`src/rtl/controller_setpoint_ramp_pkg.sv`:
```
// Shared definitions for the setpoint ramp sequencer: state encoding,
// config register layout and control bit positions.
package controller_setpoint_ramp_pkg;

    localparam int unsigned CONFIG_ADDR_W = 32;
    localparam int unsigned CONFIG_DATA_W = 512;
    localparam int unsigned CONFIG_WORD_W = 32;

    localparam int unsigned DEFAULT_RAMP_REG_ADDRESS = 99997;

    // 32-bit word indices inside config_data
    localparam int unsigned WORD_TARGET   = 0;
    localparam int unsigned WORD_STEP     = 1;
    localparam int unsigned WORD_INTERVAL = 2;
    localparam int unsigned WORD_CONTROL  = 3;

    // Bit positions inside the control word
    localparam int unsigned CTRL_GO    = 0;
    localparam int unsigned CTRL_ABORT = 1;
    localparam int unsigned CTRL_JUMP  = 2;

    typedef enum logic {
        ST_IDLE = 1'b0,
        ST_RAMP = 1'b1
    } ramp_state_t;

    typedef struct packed {
        logic jump;
        logic abort;
        logic go;
    } ramp_ctrl_t;

endpackage

```
`src/rtl/controller_setpoint_ramp_config_write_strobe.sv`:
```
// Config-bus write detector: one-cycle strobe on the first cycle the bus
// address matches this slave, re-armed only after the address goes away.
module controller_setpoint_ramp_config_write_strobe #(
    parameter int unsigned addr_width = 32,
    parameter int unsigned address    = 0
) (
    input  logic                  clk,
    input  logic                  rst_n,
    input  logic [addr_width-1:0] addr,
    output logic                  write_c
);

    logic match_c;
    logic match_q;

    assign match_c = (addr == addr_width'(address));

    // Previous-cycle address match history
    always_ff @(posedge clk or negedge rst_n) begin
        if (!rst_n) begin
            match_q <= 1'b0;
        end else begin
            match_q <= match_c;
        end
    end

    assign write_c = match_c & ~match_q;

endmodule

```
`src/rtl/controller_setpoint_ramp.sv`:
```
// Rate-limited setpoint sequencer: walks the servo setpoint toward a
// configured target in fixed steps, one step every 'interval' clocks.
module controller_setpoint_ramp
    import controller_setpoint_ramp_pkg::*;
#(
    parameter int unsigned ramp_reg_address = DEFAULT_RAMP_REG_ADDRESS,
    parameter int unsigned width_setpoint   = 32,
    parameter int unsigned width_interval   = 32
) (
    input  logic                             aclk,
    input  logic                             aresetn,
    input  logic [CONFIG_ADDR_W-1:0]         config_addr,
    input  logic [CONFIG_DATA_W-1:0]         config_data,
    input  logic                             hold,
    output logic signed [width_setpoint-1:0] M_AXIS_setpoint_tdata,
    output logic                             M_AXIS_setpoint_tvalid,
    output logic                             ramp_active,
    output logic                             ramp_done,
    output logic [width_setpoint-1:0]        ramp_remaining
);

    localparam int unsigned SP_W  = width_setpoint;
    localparam int unsigned EXT_W = width_setpoint + 1;
    localparam int unsigned IV_W  = width_interval;

    // Absolute distance between two signed setpoints, one guard bit wide
    function automatic logic [EXT_W-1:0] distance(
        input logic signed [SP_W-1:0] a,
        input logic signed [SP_W-1:0] b
    );
        logic [EXT_W-1:0] d;
        d = {a[SP_W-1], a} - {b[SP_W-1], b};
        return d[EXT_W-1] ? EXT_W'(-d) : d;
    endfunction

    ramp_state_t              state_q,    state_d;
    logic signed [SP_W-1:0]   setpoint_q, setpoint_d;
    logic signed [SP_W-1:0]   target_q,   target_d;
    logic [SP_W-1:0]          step_q,     step_d;
    logic [IV_W-1:0]          interval_q, interval_d;
    logic [IV_W-1:0]          count_q,    count_d;
    logic [SP_W-1:0]          remaining_q, remaining_d;
    logic                     pending_q,  pending_d;
    logic                     done_q,     done_d;
    logic                     active_q,   active_d;
    logic                     valid_q;

    logic                     write_c;
    logic [CONFIG_WORD_W-1:0] word_target;
    logic [CONFIG_WORD_W-1:0] word_step;
    logic [CONFIG_WORD_W-1:0] word_interval;
    logic [CONFIG_WORD_W-1:0] word_control;
    ramp_ctrl_t               ctrl_c;
    logic                     unused_bits;

    logic [IV_W-1:0]          interval_last_c;
    logic [EXT_W-1:0]         mag_c;
    logic [EXT_W-1:0]         step_ext_c;
    logic [EXT_W-1:0]         setpoint_ext_c;
    logic [EXT_W-1:0]         toward_c;
    logic                     reach_c;

    controller_setpoint_ramp_config_write_strobe #(
        .addr_width (CONFIG_ADDR_W),
        .address    (ramp_reg_address)
    ) u_write_strobe (
        .clk     (aclk),
        .rst_n   (aresetn),
        .addr    (config_addr),
        .write_c (write_c)
    );

    assign word_target   = config_data[WORD_TARGET*CONFIG_WORD_W   +: CONFIG_WORD_W];
    assign word_step     = config_data[WORD_STEP*CONFIG_WORD_W     +: CONFIG_WORD_W];
    assign word_interval = config_data[WORD_INTERVAL*CONFIG_WORD_W +: CONFIG_WORD_W];
    assign word_control  = config_data[WORD_CONTROL*CONFIG_WORD_W  +: CONFIG_WORD_W];

    assign ctrl_c = ramp_ctrl_t'({word_control[CTRL_JUMP],
                                  word_control[CTRL_ABORT],
                                  word_control[CTRL_GO]});

    // Reserved control bits and the upper config words are not used here
    assign unused_bits = ^{config_data[CONFIG_DATA_W-1:4*CONFIG_WORD_W],
                           word_control[CONFIG_WORD_W-1:3]};

    // An interval of 0 behaves as 1: step on every clock
    assign interval_last_c = (interval_q == '0) ? '0 : interval_q - IV_W'(1);

    // One step toward target, clamped so the ramp never overshoots
    assign mag_c          = distance(target_q, setpoint_q);
    assign step_ext_c     = {1'b0, step_q};
    assign setpoint_ext_c = {setpoint_q[SP_W-1], setpoint_q};
    assign reach_c        = (mag_c <= step_ext_c);
    assign toward_c       = (target_q < setpoint_q) ? setpoint_ext_c - step_ext_c
                                                    : setpoint_ext_c + step_ext_c;

    // Next-state, field latching and step sequencing
    always_comb begin
        state_d    = state_q;
        setpoint_d = setpoint_q;
        target_d   = target_q;
        step_d     = step_q;
        interval_d = interval_q;
        count_d    = count_q;
        pending_d  = 1'b0;
        done_d     = pending_q;

        if (write_c) begin
            target_d   = SP_W'(word_target);
            step_d     = SP_W'(word_step);
            interval_d = IV_W'(word_interval);
        end

        if (write_c && ctrl_c.abort) begin
            state_d = ST_IDLE;
            count_d = '0;
            done_d  = 1'b0;
        end else if (write_c && ctrl_c.jump) begin
            setpoint_d = target_d;
            state_d    = ST_IDLE;
            count_d    = '0;
            pending_d  = 1'b1;
            done_d     = 1'b0;
        end else if (write_c && ctrl_c.go) begin
            count_d = '0;
            done_d  = 1'b0;
            if ((target_d == setpoint_q) || (step_d == '0)) begin
                setpoint_d = target_d;
                state_d    = ST_IDLE;
                pending_d  = 1'b1;
            end else begin
                state_d = ST_RAMP;
            end
        end else if (state_q == ST_RAMP) begin
            if (pending_q) begin
                // Target reached last cycle: leave RAMP with the done pulse
                state_d = ST_IDLE;
                count_d = '0;
            end else if (!hold) begin
                if (count_q >= interval_last_c) begin
                    count_d = '0;
                    if (reach_c) begin
                        setpoint_d = target_q;
                        pending_d  = 1'b1;
                    end else begin
                        setpoint_d = SP_W'(toward_c);
                    end
                end else begin
                    count_d = count_q + IV_W'(1);
                end
            end
        end

        active_d    = (state_d == ST_RAMP);
        remaining_d = SP_W'(distance(target_d, setpoint_d));
    end

    // State and output registers
    always_ff @(posedge aclk or negedge aresetn) begin
        if (!aresetn) begin
            state_q     <= ST_IDLE;
            setpoint_q  <= '0;
            target_q    <= '0;
            step_q      <= '0;
            interval_q  <= '0;
            count_q     <= '0;
            remaining_q <= '0;
            pending_q   <= 1'b0;
            done_q      <= 1'b0;
            active_q    <= 1'b0;
            valid_q     <= 1'b0;
        end else begin
            state_q     <= state_d;
            setpoint_q  <= setpoint_d;
            target_q    <= target_d;
            step_q      <= step_d;
            interval_q  <= interval_d;
            count_q     <= count_d;
            remaining_q <= remaining_d;
            pending_q   <= pending_d;
            done_q      <= done_d;
            active_q    <= active_d;
            valid_q     <= 1'b1;
        end
    end

    assign M_AXIS_setpoint_tdata  = setpoint_q;
    assign M_AXIS_setpoint_tvalid = valid_q;
    assign ramp_active            = active_q;
    assign ramp_done              = done_q;
    assign ramp_remaining         = remaining_q;

endmodule
```
`config.mk`:
```
export PLATFORM = asap7
export DESIGN_NAME = controller_setpoint_ramp
export DESIGN_NICKNAME = d
export VERILOG_FILES = /design/src/rtl/controller_setpoint_ramp_pkg.sv /design/src/rtl/controller_setpoint_ramp_config_write_strobe.sv /design/src/rtl/controller_setpoint_ramp.sv
export SDC_FILE = /design/constraint.sdc
export NUM_CORES = 1
export LEC_CHECK = 0
export ABC_AREA = 0
export BUFFER_PORTS_ARGS = -buffer_cell BUFx2_ASAP7_75t_R
export CAP_MARGIN = 40
export CORE_ASPECT_RATIO = 0.6
export CORE_MARGIN = 1
export CORE_UTILIZATION = 55
export CORNER = TC
export DETAILED_ROUTE_END_ITERATION = 8
export PLACE_DENSITY = 0.81
export SYNTH_ARGS = -nofsm -noshare
export SYNTH_HDL_FRONTEND = slang
export SYNTH_SLANG_ARGS = --single-unit
export TNS_END_PERCENT = 10
```
`constraint.sdc`:
```
# times in ps, capacitances in fF
create_clock -name aclk -period 1481 [get_ports aclk]
set_input_delay 74.05 -clock aclk [delete_from_list [all_inputs] [get_ports aclk]]
set_output_delay 74.05 -clock aclk [all_outputs]
set_load 10 [all_outputs]
```
==> results of run 1 <==
-- worst min-delay path by stage --
stage | from | to | cells after the start
6_report | config_data[76] | interval_q[12] | 2
2_1_floorplan | aresetn | M_AXIS_setpoint_tdata[0] | 0
3_3_place_gp | count_q[23] | count_q[23] | 2
4_1_cts | config_data[86] | interval_q[22] | 2
3_5_place_dp | count_q[1] | count_q[1] | 2
5_1_grt | config_data[37] | step_q[5] | 2
-- where the power goes --
group          internal, mW  total (mW)  switching (mW)
clock network        0.0865       0.165          0.0787
registers             0.113       0.114       0.0000169
logic               0.00569      0.0166          0.0105
total                 0.206       0.295          0.0893
-- what timing repair did --
item / in CTS / in global routing
hold buffers: 1 / 7
resized for setup: 0 / 0
setup buffers: 0 / 1
hold endpoints to repair: 14 / 7
endpoints found under the setup margin: 0 / 10
-- sequential cells by signal, indices dropped and copies added (netlist names) --
name and count:
u_write_strobe.match_q 1, target_q 32, ramp_done 1, pending_q 1
ramp_active 1, step_q 32, interval_q 32, M_AXIS_setpoint_tdata 32
ramp_remaining 32, count_q 32, M_AXIS_setpoint_tvalid 1
-- layout make-up --
type	instances	area [um2]	area share (%)
well taps	186	5.424	1.355
clock inverters	13	2.552	0.6373
clock buffers	19	5.555	1.388
inverters	231	10.16	2.538
flip-flops and latches	197	74.68	18.65
repair buffers	282	22.67	5.663
multi-input cells	2366	270.6	67.60
tie cells	198	8.661	2.163
-- worst reg2reg max path, delay by kind of cell (launching register included) --
| family | cells | stage delay, ps |
|---|---|---|
| buffers and inverters | 2 | 74 |
| AOI/OAI and AO/OA | 8 | 255 |
| adders and majority gates | 2 | 70 |
| and+or+nand+nor | 17 | 787 |
| DFF | 1 | 99 |
| xor gates and xnor gates | 3 | 132 |
-- cell usage in the layout, fill, tap and decap left out, types with 23 or more instances in the layout --
cell	count
AND5x1_ASAP7_75t_R	30
NOR2x1_ASAP7_75t_R	65
AO21x1_ASAP7_75t_R	272
BUFx2_ASAP7_75t_R	208
OR3x1_ASAP7_75t_R	101
AO31x2_ASAP7_75t_R	26
OAI21x1_ASAP7_75t_R	76
OR4x1_ASAP7_75t_R	57
AND3x1_ASAP7_75t_R	173
TIEHIx1_ASAP7_75t_R	198
AND2x2_ASAP7_75t_R	200
OR2x2_ASAP7_75t_R	71
AO221x1_ASAP7_75t_R	47
OR5x1_ASAP7_75t_R	25
INVx1_ASAP7_75t_R	227
AO32x1_ASAP7_75t_R	25
NAND2x1_ASAP7_75t_R	243
XOR2x2_ASAP7_75t_R	86
XNOR2x2_ASAP7_75t_R	232
OA21x2_ASAP7_75t_R	171
AOI21x1_ASAP7_75t_R	47
AOI211x1_ASAP7_75t_R	26
MAJx2_ASAP7_75t_R	61
AO22x1_ASAP7_75t_R	29
AND4x1_ASAP7_75t_R	52
DFFASRHQNx1_ASAP7_75t_R	197
BUFx3_ASAP7_75t_R	64
NAND3x1_ASAP7_75t_R	23
OA211x2_ASAP7_75t_R	82
-- through the flow --
step,setup slack [ps],area (um2),power (mW),hold slack [ps],std cells
finish,35.72,400.4,0.2954,7.314,3492
global placement,52.40,391.1,0.1318,75.52,3450
detailed placement,44.61,391.1,0.1319,76.20,3450
CTS,35.77,399.3,0.2949,0.07392,3483
global route,8.901,400.4,0.3020,3.881,3492
floorplan,69.69,379.2,0.1209,52.89,3189
-- logic make-up (layout without fill, tap and decap cells) --
family	after synthesis	count (layout)
buffers and inverters	428	545
other	1	198
xor gates and xnor gates	323	323
and+or+nand+nor	1067	1067
AOI/OAI and AO/OA	911	911
DFF	197	197
adders and majority gates	65	65
-- per-layer routing --
| layer | global-route usage (%) | part of all wire (%) | up-vias |
|---|---|---|---|
| M2 | 40.52 | 36 | 16750 |
| M6 | 1.360 | 1.4 | 0 |
| M7 | 0 | 0 | - |
| M5 | 1.825 | 1.2 | 48 |
| M4 | 10.91 | 24 | 200 |
| M3 | 23.27 | 37 | 3070 |
| M1 | - | - | 11080 |
==> summary by stage, run 1 <==
Synth
The largest family of logic cells by synthesized area is compound AO/OA/AOI/OAI gates. The area fraction in and, or, nand and nor cells after synthesis is 27.04%. Summed over all instances, the cell type with the most area after synthesis is DFFASRHQNx1_ASAP7_75t_R. Of the total synthesized cell area, the portion taken by XOR and XNOR cells is 14.00%.

The commonest cells after synthesis are AO21x1_ASAP7_75t_R (272), NAND2x1_ASAP7_75t_R (243), XNOR2x2_ASAP7_75t_R (232). Synthesis instantiated 49 different standard cells from the library. The mean instance size in the synthesized netlist is 0.1239 um2. Yosys attributes the largest share of cell area to DFFASRHQNx1_ASAP7_75t_R (20%), XNOR2x2_ASAP7_75t_R (10%), AO21x1_ASAP7_75t_R (6.4%), NAND2x1_ASAP7_75t_R (5.7%), AND2x2_ASAP7_75t_R (4.7%). The post-synthesis cell count is 2992. The synthesized flop and latch total is 197. The post-synthesis sequential area ratio is 20.15%. For this run, the number of Yosys warnings is 1. Of the post-synthesis cell area, the dominant cell type holds 20.15%.

The flip-flop cell with the highest count after synthesis is DFFASRHQNx1_ASAP7_75t_R. After synthesis the cells add up to 370.6 um2. The compound-cell area share of the yosys netlist is 29.61%. The most common cell in the synthesized netlist is AO21x1_ASAP7_75t_R.

Of all flip-flops after synthesis, the portion carrying an async set or reset was 100.0%. The share of synthesized cell area in full adder, half adder and majority cells is 2.380%.

Timing
The final-report hold violation count is 0. The minimum clock period is 1445 ps. Setup repair after global routing left no endpoint under its margin.

Clock skew on the completed layout was measured at 12.58 ps. The max-slew violation total from the final report is 0. Setup total negative slack on the finished layout was measured at 0 ps. For the pin with the worst max-slew slack, the measured transition is 262.4 ps.

The maximum clock frequency is 691.9 MHz. The count of final setup violators is 0. The worst slew margin relative to its limit is 17.99%. After layout, the worst path uses 97.59% of the clock period.

Floorplanning
For this design the top-level I/O count stands at 614. The floorplan core area is 668.9 um2. The die covers 785.1 um2.

The width of the chip is 35.51 um. The height of the chip is 22.11 um. The floorplan has 74 rows. Once the floorplan was initialized, standard cells occupied 55.40% of the core.

Clocking
The TritonCTS clock tree is done. The maximum root-to-sink buffer count is 2. At the later pin of the worst-skew pair, clock insertion delay measures 93 ps.

In this run the clock root is driven by a BUFx8_ASAP7_75t_R. The number of levels in the clock H-tree is 4. The clock slew seen by the registers of the worst setup and hold paths is 16 ps. Buffers inserted during clock tree synthesis total 17. The number of clock sinks is 197.

GRT
The wire length of the first global-routing pass is 15040 um. The pin count of the biggest net entering global routing is 120. Summed over all layers, the global routing overflow is 0.

The via count of the first global-routing pass is 25900. The aggregate global-route resource usage is 15.51%.

Layout
For this run, the share of the core covered by cells in the final layout is 59.85%. From synthesis to final layout, the design area changed by 8.025%. The post-route netlist has 39.84% of its cells at a drive strength greater than 1. The filler cell count is 3544. The post-layout net count is 3844. The repair_antennas step left the layout with diodes totalling 0.

Critical path
The sort of element at the end of the critical path is a flop. The slowest stage of the critical path belongs to the cell DFFASRHQNx1_ASAP7_75t_R. Counting buffers and inverters, the worst setup path is 32 cells deep. STA classifies the critical path startpoint as a flop. STA puts the critical path data required time at 1546 ps. The critical path startpoint is M_AXIS_setpoint_tdata[0]. For the worst flop-to-flop path, the logic depth is 32. For this run, the slowest stage of the critical path takes 99 ps.

In this run the worst path has a maximum fanout of 10. The register-to-register setup slack is 36 ps. Among cell families on the critical path, the largest total delay comes from simple AND/OR/NAND/NOR gates. The capture point of the worst path is ramp_remaining[31]. The startpoint identified for the worst register-to-register timing path is M_AXIS_setpoint_tdata[0].

The data arrival time of the critical path is 1510 ps. The destination of the worst register-to-register timing path is ramp_remaining[31]. The start-to-end type of the worst setup path is flop to flop. The number of buffers and inverters on the critical path is 2.

Route
After detailed routing, the M4 layer carries 2477 um of wire. The number of design-rule violations left by the first detailed-router iteration is 909. The count of vias placed by the detailed router is 31150. The total routed wire length on the M2 layer is 3758 um. The amount of wire on M3 after detailed routing is 3834 um. The post-detailed-route count of antenna-violating nets is 0. The wire length after detailed routing is 10350 um. The detailed-router iteration count before antenna repair is 6. In the routed design, unresolved DRC markers number 0. After detailed routing, the average wire length per cell comes to 2.962 um. The detailed-route vias per instance is 8.920.

Min path
The type of the tightest min-delay check is primary input to flop.

Pwr
The largest vdd supply drop is 0.0006573 V. The areal power density over the cells is 737.7 mW/mm2. The analysis attributes to cell leakage a power of 439.4 nW.

Placed design
The final estimated routing congestion in global placement is 0.6732. The post-detailed-placement half-perimeter wirelength is 8400 um. The count of buffers inserted at the top-level ports is 200.

Outcome
The flow ran to the end, and the final reports show no timing, DRC or antenna violations.

Run
The max-cap check violation count is 0.
Note: power is estimated with default switching activity, not from simulation.
==> inputs of run 2 (changes only) <==
--- a/config.mk
+++ b/config.mk
@@ -16,5 +16,7 @@
 export PLACE_DENSITY = 0.81
 export SYNTH_ARGS = -nofsm -noshare
 export SYNTH_HDL_FRONTEND = slang
+export SYNTH_HIERARCHICAL = 1
+export SYNTH_MINIMUM_KEEP_SIZE = 0
 export SYNTH_SLANG_ARGS = --single-unit
 export TNS_END_PERCENT = 10
==> summary by stage, run 2 <==
Outcome
Outcome: finished, violations left (was completed). The final reports fail on negative hold slack.

Clocking
The maximum root-to-sink buffer count was 2 (unchanged). The number of clock sinks is 197 (unchanged). The TritonCTS clock tree is done (unchanged). The number of buffers created by CTS is 17 (unchanged). The clock slew seen by the registers of the worst setup and hold paths is 26 ps (was 16 ps). The clock latency reported for the late side of the worst-skew pair was 91 ps (was 93 ps). The clock root buffer is BUFx8_ASAP7_75t_R (unchanged).

The number of levels in the clock H-tree is 4 (unchanged).

Floorplanning
The area of the die was 809.5 um2 (was 785.1 um2). The height of the chip came to 22.44 um (was 22.11 um). The width of the chip is 36.07 um (was 35.51 um). The number of rows in the core area came to 75 (was 74). The initial core utilization is 55.61% (was 55.40%). The floorplan core area came to 688.9 um2 (was 668.9 um2).

The count of pins on the block boundary is 614 (unchanged).

Layout
The post-layout net count is 3966 (was 3844). The utilization after layout is 60.29% (was 59.85%). The area growth from synthesis to layout is 8.411% (was 8.025%). The fraction of layout instances using a drive strength above 1 is 39.95% (was 39.84%). The number of diodes added for antenna fixing was 0 (unchanged). Most frequent cells in the layout: AO21x1_ASAP7_75t_R (309), XNOR2x2_ASAP7_75t_R (254), INVx1_ASAP7_75t_R (251), AND2x2_ASAP7_75t_R (226), BUFx2_ASAP7_75t_R (210) (was AO21x1_ASAP7_75t_R (272), NAND2x1_ASAP7_75t_R (243), XNOR2x2_ASAP7_75t_R (232), INVx1_ASAP7_75t_R (227), BUFx2_ASAP7_75t_R (208)).

The filler cell count was 3618 (was 3544). The non-filler instance count after layout is 3615 (was 3492). The total non-filler cell area in the finished layout is 415.3 um2 (was 400.4 um2). The most common library cell in the layout ignoring fill and taps is AO21x1_ASAP7_75t_R (unchanged).

Synth
The share of async-settable or async-resettable flops after synthesis is 100.0% (unchanged). The synthesized flop and latch total is 197 (unchanged). The area fraction in and, or, nand and nor cells after synthesis is 26.78% (was 27.04%). The warning count from the yosys run is 33 (was 1).

The post-synthesis cell count is 3112 (was 2992). The xor/xnor share of the synthesized area came to 13.21% (was 14.00%). The netlist area before placement is 383.1 um2 (was 370.6 um2). Cell types with the largest area share after synthesis: DFFASRHQNx1_ASAP7_75t_R (19%), XNOR2x2_ASAP7_75t_R (11%), AO21x1_ASAP7_75t_R (7.1%), AND2x2_ASAP7_75t_R (5.2%), OA21x2_ASAP7_75t_R (5.0%) (was DFFASRHQNx1_ASAP7_75t_R (20%), XNOR2x2_ASAP7_75t_R (10%), AO21x1_ASAP7_75t_R (6.4%), NAND2x1_ASAP7_75t_R (5.7%), AND2x2_ASAP7_75t_R (4.7%)). The distinct cell type count of the synthesized netlist is 57 (was 49).

The fraction of post-synthesis cell area in the top cell type by area was 19.49% (was 20.15%). The mean instance size in the synthesized netlist is 0.1231 um2 (was 0.1239 um2). The compound-cell area share of the yosys netlist is 31.04% (was 29.61%). Synth top cells by count: AO21x1_ASAP7_75t_R (310), INVx1_ASAP7_75t_R (254), XNOR2x2_ASAP7_75t_R (254) (was AO21x1_ASAP7_75t_R (272), NAND2x1_ASAP7_75t_R (243), XNOR2x2_ASAP7_75t_R (232)). The top cell type by total area after synthesis is DFFASRHQNx1_ASAP7_75t_R (unchanged).

The share of synthesized cell area in full adder, half adder and majority cells is 2.253% (was 2.380%). The flip-flop cell with the highest count after synthesis is DFFASRHQNx1_ASAP7_75t_R (unchanged). The largest family of logic cells by synthesized area is compound AO/OA/AOI/OAI gates (unchanged). The most used standard cell by instance count after synthesis is AO21x1_ASAP7_75t_R (unchanged).

The post-synthesis sequential area ratio is 19.49% (was 20.15%).

Pwr
The leakage power of the design was 412.2 nW (was 439.4 nW). The combinational power share was 17.7% (was 5.6%). The largest vdd supply drop is 0.0007054 V (was 0.0006573 V).

The share of total power in sequential cells came to 33.4% (was 38.4%). The areal power density over the cells is 848.8 mW/mm2 (was 737.7 mW/mm2). The power after layout was 352.5 uW (was 295.4 uW). The design internal power was 228.0 uW (was 205.7 uW).

The clock network power share is 48.8% (was 55.9%). The switching power of the nets is 124.1 uW (was 89.26 uW). The switching power as a share of total power is 35.20% (was 30.22%).

GRT
The wire length of the first global-routing pass is 15310 um (was 15040 um). The pin count of the biggest net entering global routing was 110 (was 120). The remaining global-route overflow is 0 (unchanged). The aggregate global-route resource usage was 14.99% (was 15.51%). The via count of the first global-routing pass was 26890 (was 25900).

Placed design
The cell total after placement is 3564 (was 3450). The worst slack after detailed placement is 19.66 ps (was 44.61 ps). The final estimated routing congestion in global placement came to 0.6577 (was 0.6732). The instance area at placement is 403.9 um2 (was 391.1 um2). The count of buffers inserted at the top-level ports was 200 (unchanged). The post-detailed-placement half-perimeter wirelength is 8507 um (was 8400 um).

Timing
The worst slew margin relative to its limit is 24.72% (was 17.99%). The max-slew violation total from the final report is 0 (unchanged). The final-layout setup total negative slack is 0 ps (unchanged). The final setup skew was 13.23 ps (was 12.58 ps). The final-report hold violation count is 1 (was 0). The fraction of the cycle the final worst path needs is 98.32% (was 97.59%).

The worst hold slack came to -0.7028 ps (was 7.314 ps). The count of final setup violators is 0 (unchanged). The setup slack of the critical path after layout is 24.88 ps (was 35.72 ps). The maximum clock frequency is 686.8 MHz (was 691.9 MHz). The minimum clock period is 1456 ps (was 1445 ps). Setup repair after global routing missed its margin: no (unchanged).

The measured slew at the worst slew-check pin is 240.9 ps (was 262.4 ps).

Critical path
The dominant cell type by count on the critical path is AO21x1_ASAP7_75t_R. The dominant delay contributor by cell family on the critical path is compound AO/OA/AOI/OAI gates (was simple AND/OR/NAND/NOR gates). The sort of element at the end of the critical path was a flop (unchanged).

The launching point of the worst reg2reg path is M_AXIS_setpoint_tdata[6] (was M_AXIS_setpoint_tdata[0]). The number of buffers and inverters on the critical path came to 3 (was 2). The critical path depth came to 43 (was 32).

The data required time at the worst endpoint is 1546 ps (about the same). The start-to-end type of the worst setup path is flop to flop (unchanged). The type of origin of the critical path is a flop (unchanged). The largest driver fanout on the critical path was 6 (was 10). The depth of the worst register-to-register path is 43 (was 32).

The critical path startpoint is M_AXIS_setpoint_tdata[6] (was M_AXIS_setpoint_tdata[0]). The slowest library cell on the worst path is DFFASRHQNx1_ASAP7_75t_R (unchanged). The delay of the slowest critical-path stage is 78 ps (was 99 ps). The data arrival time of the critical path came to 1521 ps (was 1510 ps).

Route
The per-cell routed wire length was 2.914 um (was 2.962 um). The count of vias placed by the detailed router is 32150 (was 31150). The total routed wire length on the M2 layer is 3818 um (was 3758 um). The post-detailed-route count of antenna-violating nets is 0 (unchanged). The detailed-route vias per instance is 8.894 (was 8.920). The wire length after detailed routing is 10530 um (was 10350 um).

The total length of routed M4 wires is 2489 um (was 2477 um). The number of remaining DRC errors is 0 (unchanged). The detailed-router iteration count before antenna repair is 4 (was 6). The amount of wire on M3 after detailed routing is 4041 um (was 3834 um). The number of design-rule violations left by the first detailed-router iteration is 1019 (was 909).

Min path
The type of the tightest min-delay check is primary input to flop (unchanged). The source of the worst hold timing path is config_data[78] (was config_data[76]). The cell depth of the worst min-delay path is 2 (unchanged).

Run
The max-cap check violation count came to 0 (unchanged).
run 2: repair_timing:
item	in CTS	in global routing
setup buffers	0	6
endpoints found under the hold margin	29	3
hold buffers	8	3
endpoints found under the setup margin	0	31
gates resized for setup	0	8
run 2: logic make-up after synthesis:
| logic type | after synthesis |
|---|---|
| compound gates | 979 |
| xor+xnor | 315 |
| fa+ha+maj | 63 |
| buf+inv | 469 |
| flops | 197 |
| other cells | 2 |
| simple gates | 1087 |
run 2: final timing paths:
kind | slack (ps) | to
worst max-delay path | 25 | ramp_remaining[22]
worst min-delay path | -0.7 | interval_q[14]
worst max register to register | 25 | ramp_remaining[22]
worst min register to register | 74 | count_q[12]
max in group asynchronous | 1287 | target_q[5]
min in group asynchronous | 7 | interval_q[21]
run 2: power groups by stage:
stage / registers (mW) / logic, mW / clock network [mW]
finish: 0.118 / 0.0625 / 0.172
global route: 0.118 / 0.0647 / 0.177
CTS: 0.118 / 0.0613 / 0.172
detailed placement: 0.121 / 0.0607 / 0
global placement: 0.121 / 0.0604 / 0
floorplan: 0.120 / 0.0441 / 0
run 2: per-layer routing:
layer / share of wire (%) / up-vias / GRT usage [%]
M7: 0 / - / 0
M6: 0.48 / 0 / 0.4376
M5: 1.3 / 16 / 1.401
M4: 24 / 188 / 10.37
M3: 38 / 3232 / 23.34
M2: 36 / 17200 / 39.25
M1: - / 11520 / -
run 2: final cells by class:
| type | count | area (um2) | share of cell area (%) |
|---|---|---|---|
| Timing Repair Buffer | 293 | 24.00 | 5.778 |
| Tap cell | 188 | 5.482 | 1.320 |
| Sequential cell | 197 | 74.68 | 17.98 |
| Inverter | 263 | 12.35 | 2.974 |
| Multi-Input combinational cell | 2444 | 280.9 | 67.63 |
| Clock inverter | 15 | 3.951 | 0.9514 |
| Clock buffer | 17 | 5.307 | 1.278 |
| Tie cell | 198 | 8.661 | 2.085 |
==> inputs of run 3 (changes only) <==
==> constraint.sdc (replaced) <==
# times in ps, capacitances in fF
create_clock -name aclk -period 1481 [get_ports aclk]
set_input_delay 296.2 -clock aclk [delete_from_list [all_inputs] [get_ports aclk]]
set_output_delay 296.2 -clock aclk [all_outputs]
set_load 10 [all_outputs]
==> summary by stage, run 3 (synthesis results as in run 2) <==
Floorplanning
The width of the chip is 36.07 um (unchanged). The area of the die is 809.5 um2 (unchanged). The initial core utilization is 55.61% (unchanged). The number of rows in the core area was 75 (unchanged). The floorplan core area is 688.9 um2 (unchanged).

The height of the chip is 22.44 um (unchanged). The count of pins on the block boundary is 614 (unchanged).

Layout
The area growth from synthesis to layout is 8.023% (was 8.411%). The post-layout net count is 3960 (was 3966). The most common library cell in the layout ignoring fill and taps is AO21x1_ASAP7_75t_R (unchanged).

The number of diodes added for antenna fixing is 0 (unchanged). The filler cell count came to 3630 (was 3618). The fraction of layout instances using a drive strength above 1 is 39.81% (was 39.95%).

Most frequent cells in the layout: AO21x1_ASAP7_75t_R (309), XNOR2x2_ASAP7_75t_R (254), INVx1_ASAP7_75t_R (252), AND2x2_ASAP7_75t_R (226), NAND2x1_ASAP7_75t_R (209) (was AO21x1_ASAP7_75t_R (309), XNOR2x2_ASAP7_75t_R (254), INVx1_ASAP7_75t_R (251), AND2x2_ASAP7_75t_R (226), BUFx2_ASAP7_75t_R (210)).

Timing
The measured slew at the worst slew-check pin came to 285.1 ps (was 240.9 ps). The worst slew margin relative to its limit is 10.91% (was 24.72%). Setup repair after global routing missed its margin: no (unchanged).

The maximum clock frequency came to 689.5 MHz (was 686.8 MHz). The final setup skew was 11.59 ps (was 13.23 ps). The count of final setup violators is 0 (unchanged). The minimum clock period was 1450 ps (was 1456 ps). The final-layout setup total negative slack is 0 ps (unchanged).

The setup slack of the critical path after layout is 30.58 ps (was 24.88 ps). The final-report hold violation count is 0 (was 1). The max-slew violation total from the final report came to 0 (unchanged). The fraction of the cycle the final worst path needs is 97.94% (was 98.32%).

Clocking
The clock slew seen by the registers of the worst setup and hold paths was 17 ps (was 26 ps). The TritonCTS clock tree is done (unchanged). The maximum root-to-sink buffer count came to 2 (unchanged). The clock root buffer is BUFx8_ASAP7_75t_R (unchanged).

The number of buffers created by CTS is 17 (unchanged). The number of levels in the clock H-tree is 4 (unchanged). The clock latency reported for the late side of the worst-skew pair is 91 ps (about the same).

The number of clock sinks is 197 (unchanged).

Route
The count of vias placed by the detailed router was 32320 (was 32150). The wire length after detailed routing came to 10580 um (was 10530 um). The amount of wire on M3 after detailed routing is 4062 um (was 4041 um). The post-detailed-route count of antenna-violating nets is 0 (unchanged). The number of remaining DRC errors is 0 (unchanged). The total length of routed M4 wires is 2475 um (was 2489 um). The total routed wire length on the M2 layer is 3852 um (was 3818 um). The detailed-router iteration count before antenna repair came to 4 (unchanged). The number of design-rule violations left by the first detailed-router iteration is 1020 (was 1019). The per-cell routed wire length is 2.931 um (was 2.914 um). The detailed-route vias per instance is 8.955 (was 8.894).

Pwr
The leakage power of the design is 409.6 nW (was 412.2 nW). The largest vdd supply drop is 0.0007238 V (was 0.0007054 V). The power after layout is 349.7 uW (was 352.5 uW). The areal power density over the cells is 845.1 mW/mm2 (was 848.8 mW/mm2).

Critical path
The start-to-end type of the worst setup path is flop to flop (unchanged). The data required time at the worst endpoint is 1548 ps (was 1546 ps). The register-to-register setup slack is 31 ps (was 25 ps). The largest driver fanout on the critical path is 29 (was 6). The dominant cell type by count on the critical path is MAJx2_ASAP7_75t_R (was AO21x1_ASAP7_75t_R).

The delay of the slowest critical-path stage is 74 ps (was 78 ps). The type of origin of the critical path is a flop (unchanged). The data arrival time of the critical path came to 1518 ps (was 1521 ps). The sort of element at the end of the critical path is a flop (unchanged). The slowest library cell on the worst path is DFFASRHQNx1_ASAP7_75t_R (unchanged).

Run
The max-cap check violation count is 0 (unchanged).

GRT
The wire length of the first global-routing pass is 15300 um (was 15310 um). The pin count of the biggest net entering global routing is 82 (was 110). The remaining global-route overflow was 0 (unchanged).

The via count of the first global-routing pass is 26840 (was 26890). The aggregate global-route resource usage is 15.11% (was 14.99%).

Placed design
The final estimated routing congestion in global placement is 0.6663 (was 0.6577). The post-detailed-placement half-perimeter wirelength is 8578 um (was 8507 um). The count of buffers inserted at the top-level ports was 200 (unchanged).

The worst slack after detailed placement is 28.95 ps (was 19.66 ps).

Outcome
Outcome: completed (was finished, violations left).

Min path
The type of the tightest min-delay check is flop to flop (was primary input to flop).
-- run 3: metrics by stage --
step / hold slack (ps) / instance area [um2] / std cells / utilization (%)
detailed placement: 75.43 / 403.9 / 3568 / 58.63
global placement: 74.45 / 403.9 / 3568 / 58.63
global route: 78.35 / 413.8 / 3609 / 60.07
CTS: 75.64 / 412.8 / 3600 / 59.92
finish: 76.21 / 413.8 / 3609 / 60.07
floorplan: 66.55 / 392.2 / 3308 / -
-- run 3: power by group --
group	internal [mW]	leakage [nW]	switching [mW]	total, mW
registers	0.117	35.3	0.00148	0.118
logic	0.0243	363	0.0370	0.0617
clock network	0.0888	11.3	0.0810	0.170
-- run 3: final timing paths --
path                            cells past startpoint            endpoint   startpoint
worst max-delay path                               44  ramp_remaining[14]  target_q[6]
worst min-delay path                                1         count_q[12]  count_q[12]
worst max register to register                     44  ramp_remaining[14]  target_q[6]
worst min register to register                      1         count_q[12]  count_q[12]
max in group asynchronous                           2           step_q[9]      aresetn
min in group asynchronous                           1      interval_q[20]      aresetn
-- run 3: cell type report --
type	count	area, um2	share of cell area [%]
well taps	188	5.482	1.325
multi-input cells	2444	280.9	67.88
tie cells	198	8.661	2.093
flip-flops and latches	197	74.68	18.05
clock inverters	13	3.251	0.7857
repair buffers	287	22.88	5.528
clock buffers	19	5.657	1.367
inverters	263	12.33	2.981
-- run 3: per-layer routing --
| metal | vias up | share of wire [%] | track usage (%) |
|---|---|---|---|
| M7 | - | 0 | 0 |
| M4 | 200 | 23 | 9.878 |
| M1 | 11500 | - | - |
| M2 | 17290 | 36 | 40.02 |
| M5 | 21 | 1.1 | 1.436 |
| M3 | 3307 | 38 | 23.45 |
| M6 | 0 | 0.63 | 0.6564 |
-- run 3: what timing repair did --
| item | in CTS | in global routing |
|---|---|---|
| setup buffers | 0 | 8 |
| hold buffers | 0 | 0 |
| gates resized for setup | 0 | 3 |
| hold endpoints to repair | 0 | 0 |
| setup endpoints to repair | 0 | 29 |
-- run 3: critical path, delay by kind of cell, from the launching register on --
kind	cells	cell delay (ps)
fa+ha+maj	10	301
flops	1	74
xor+xnor	4	140
compound gates	15	456
buf+inv	5	128
simple gates	10	282
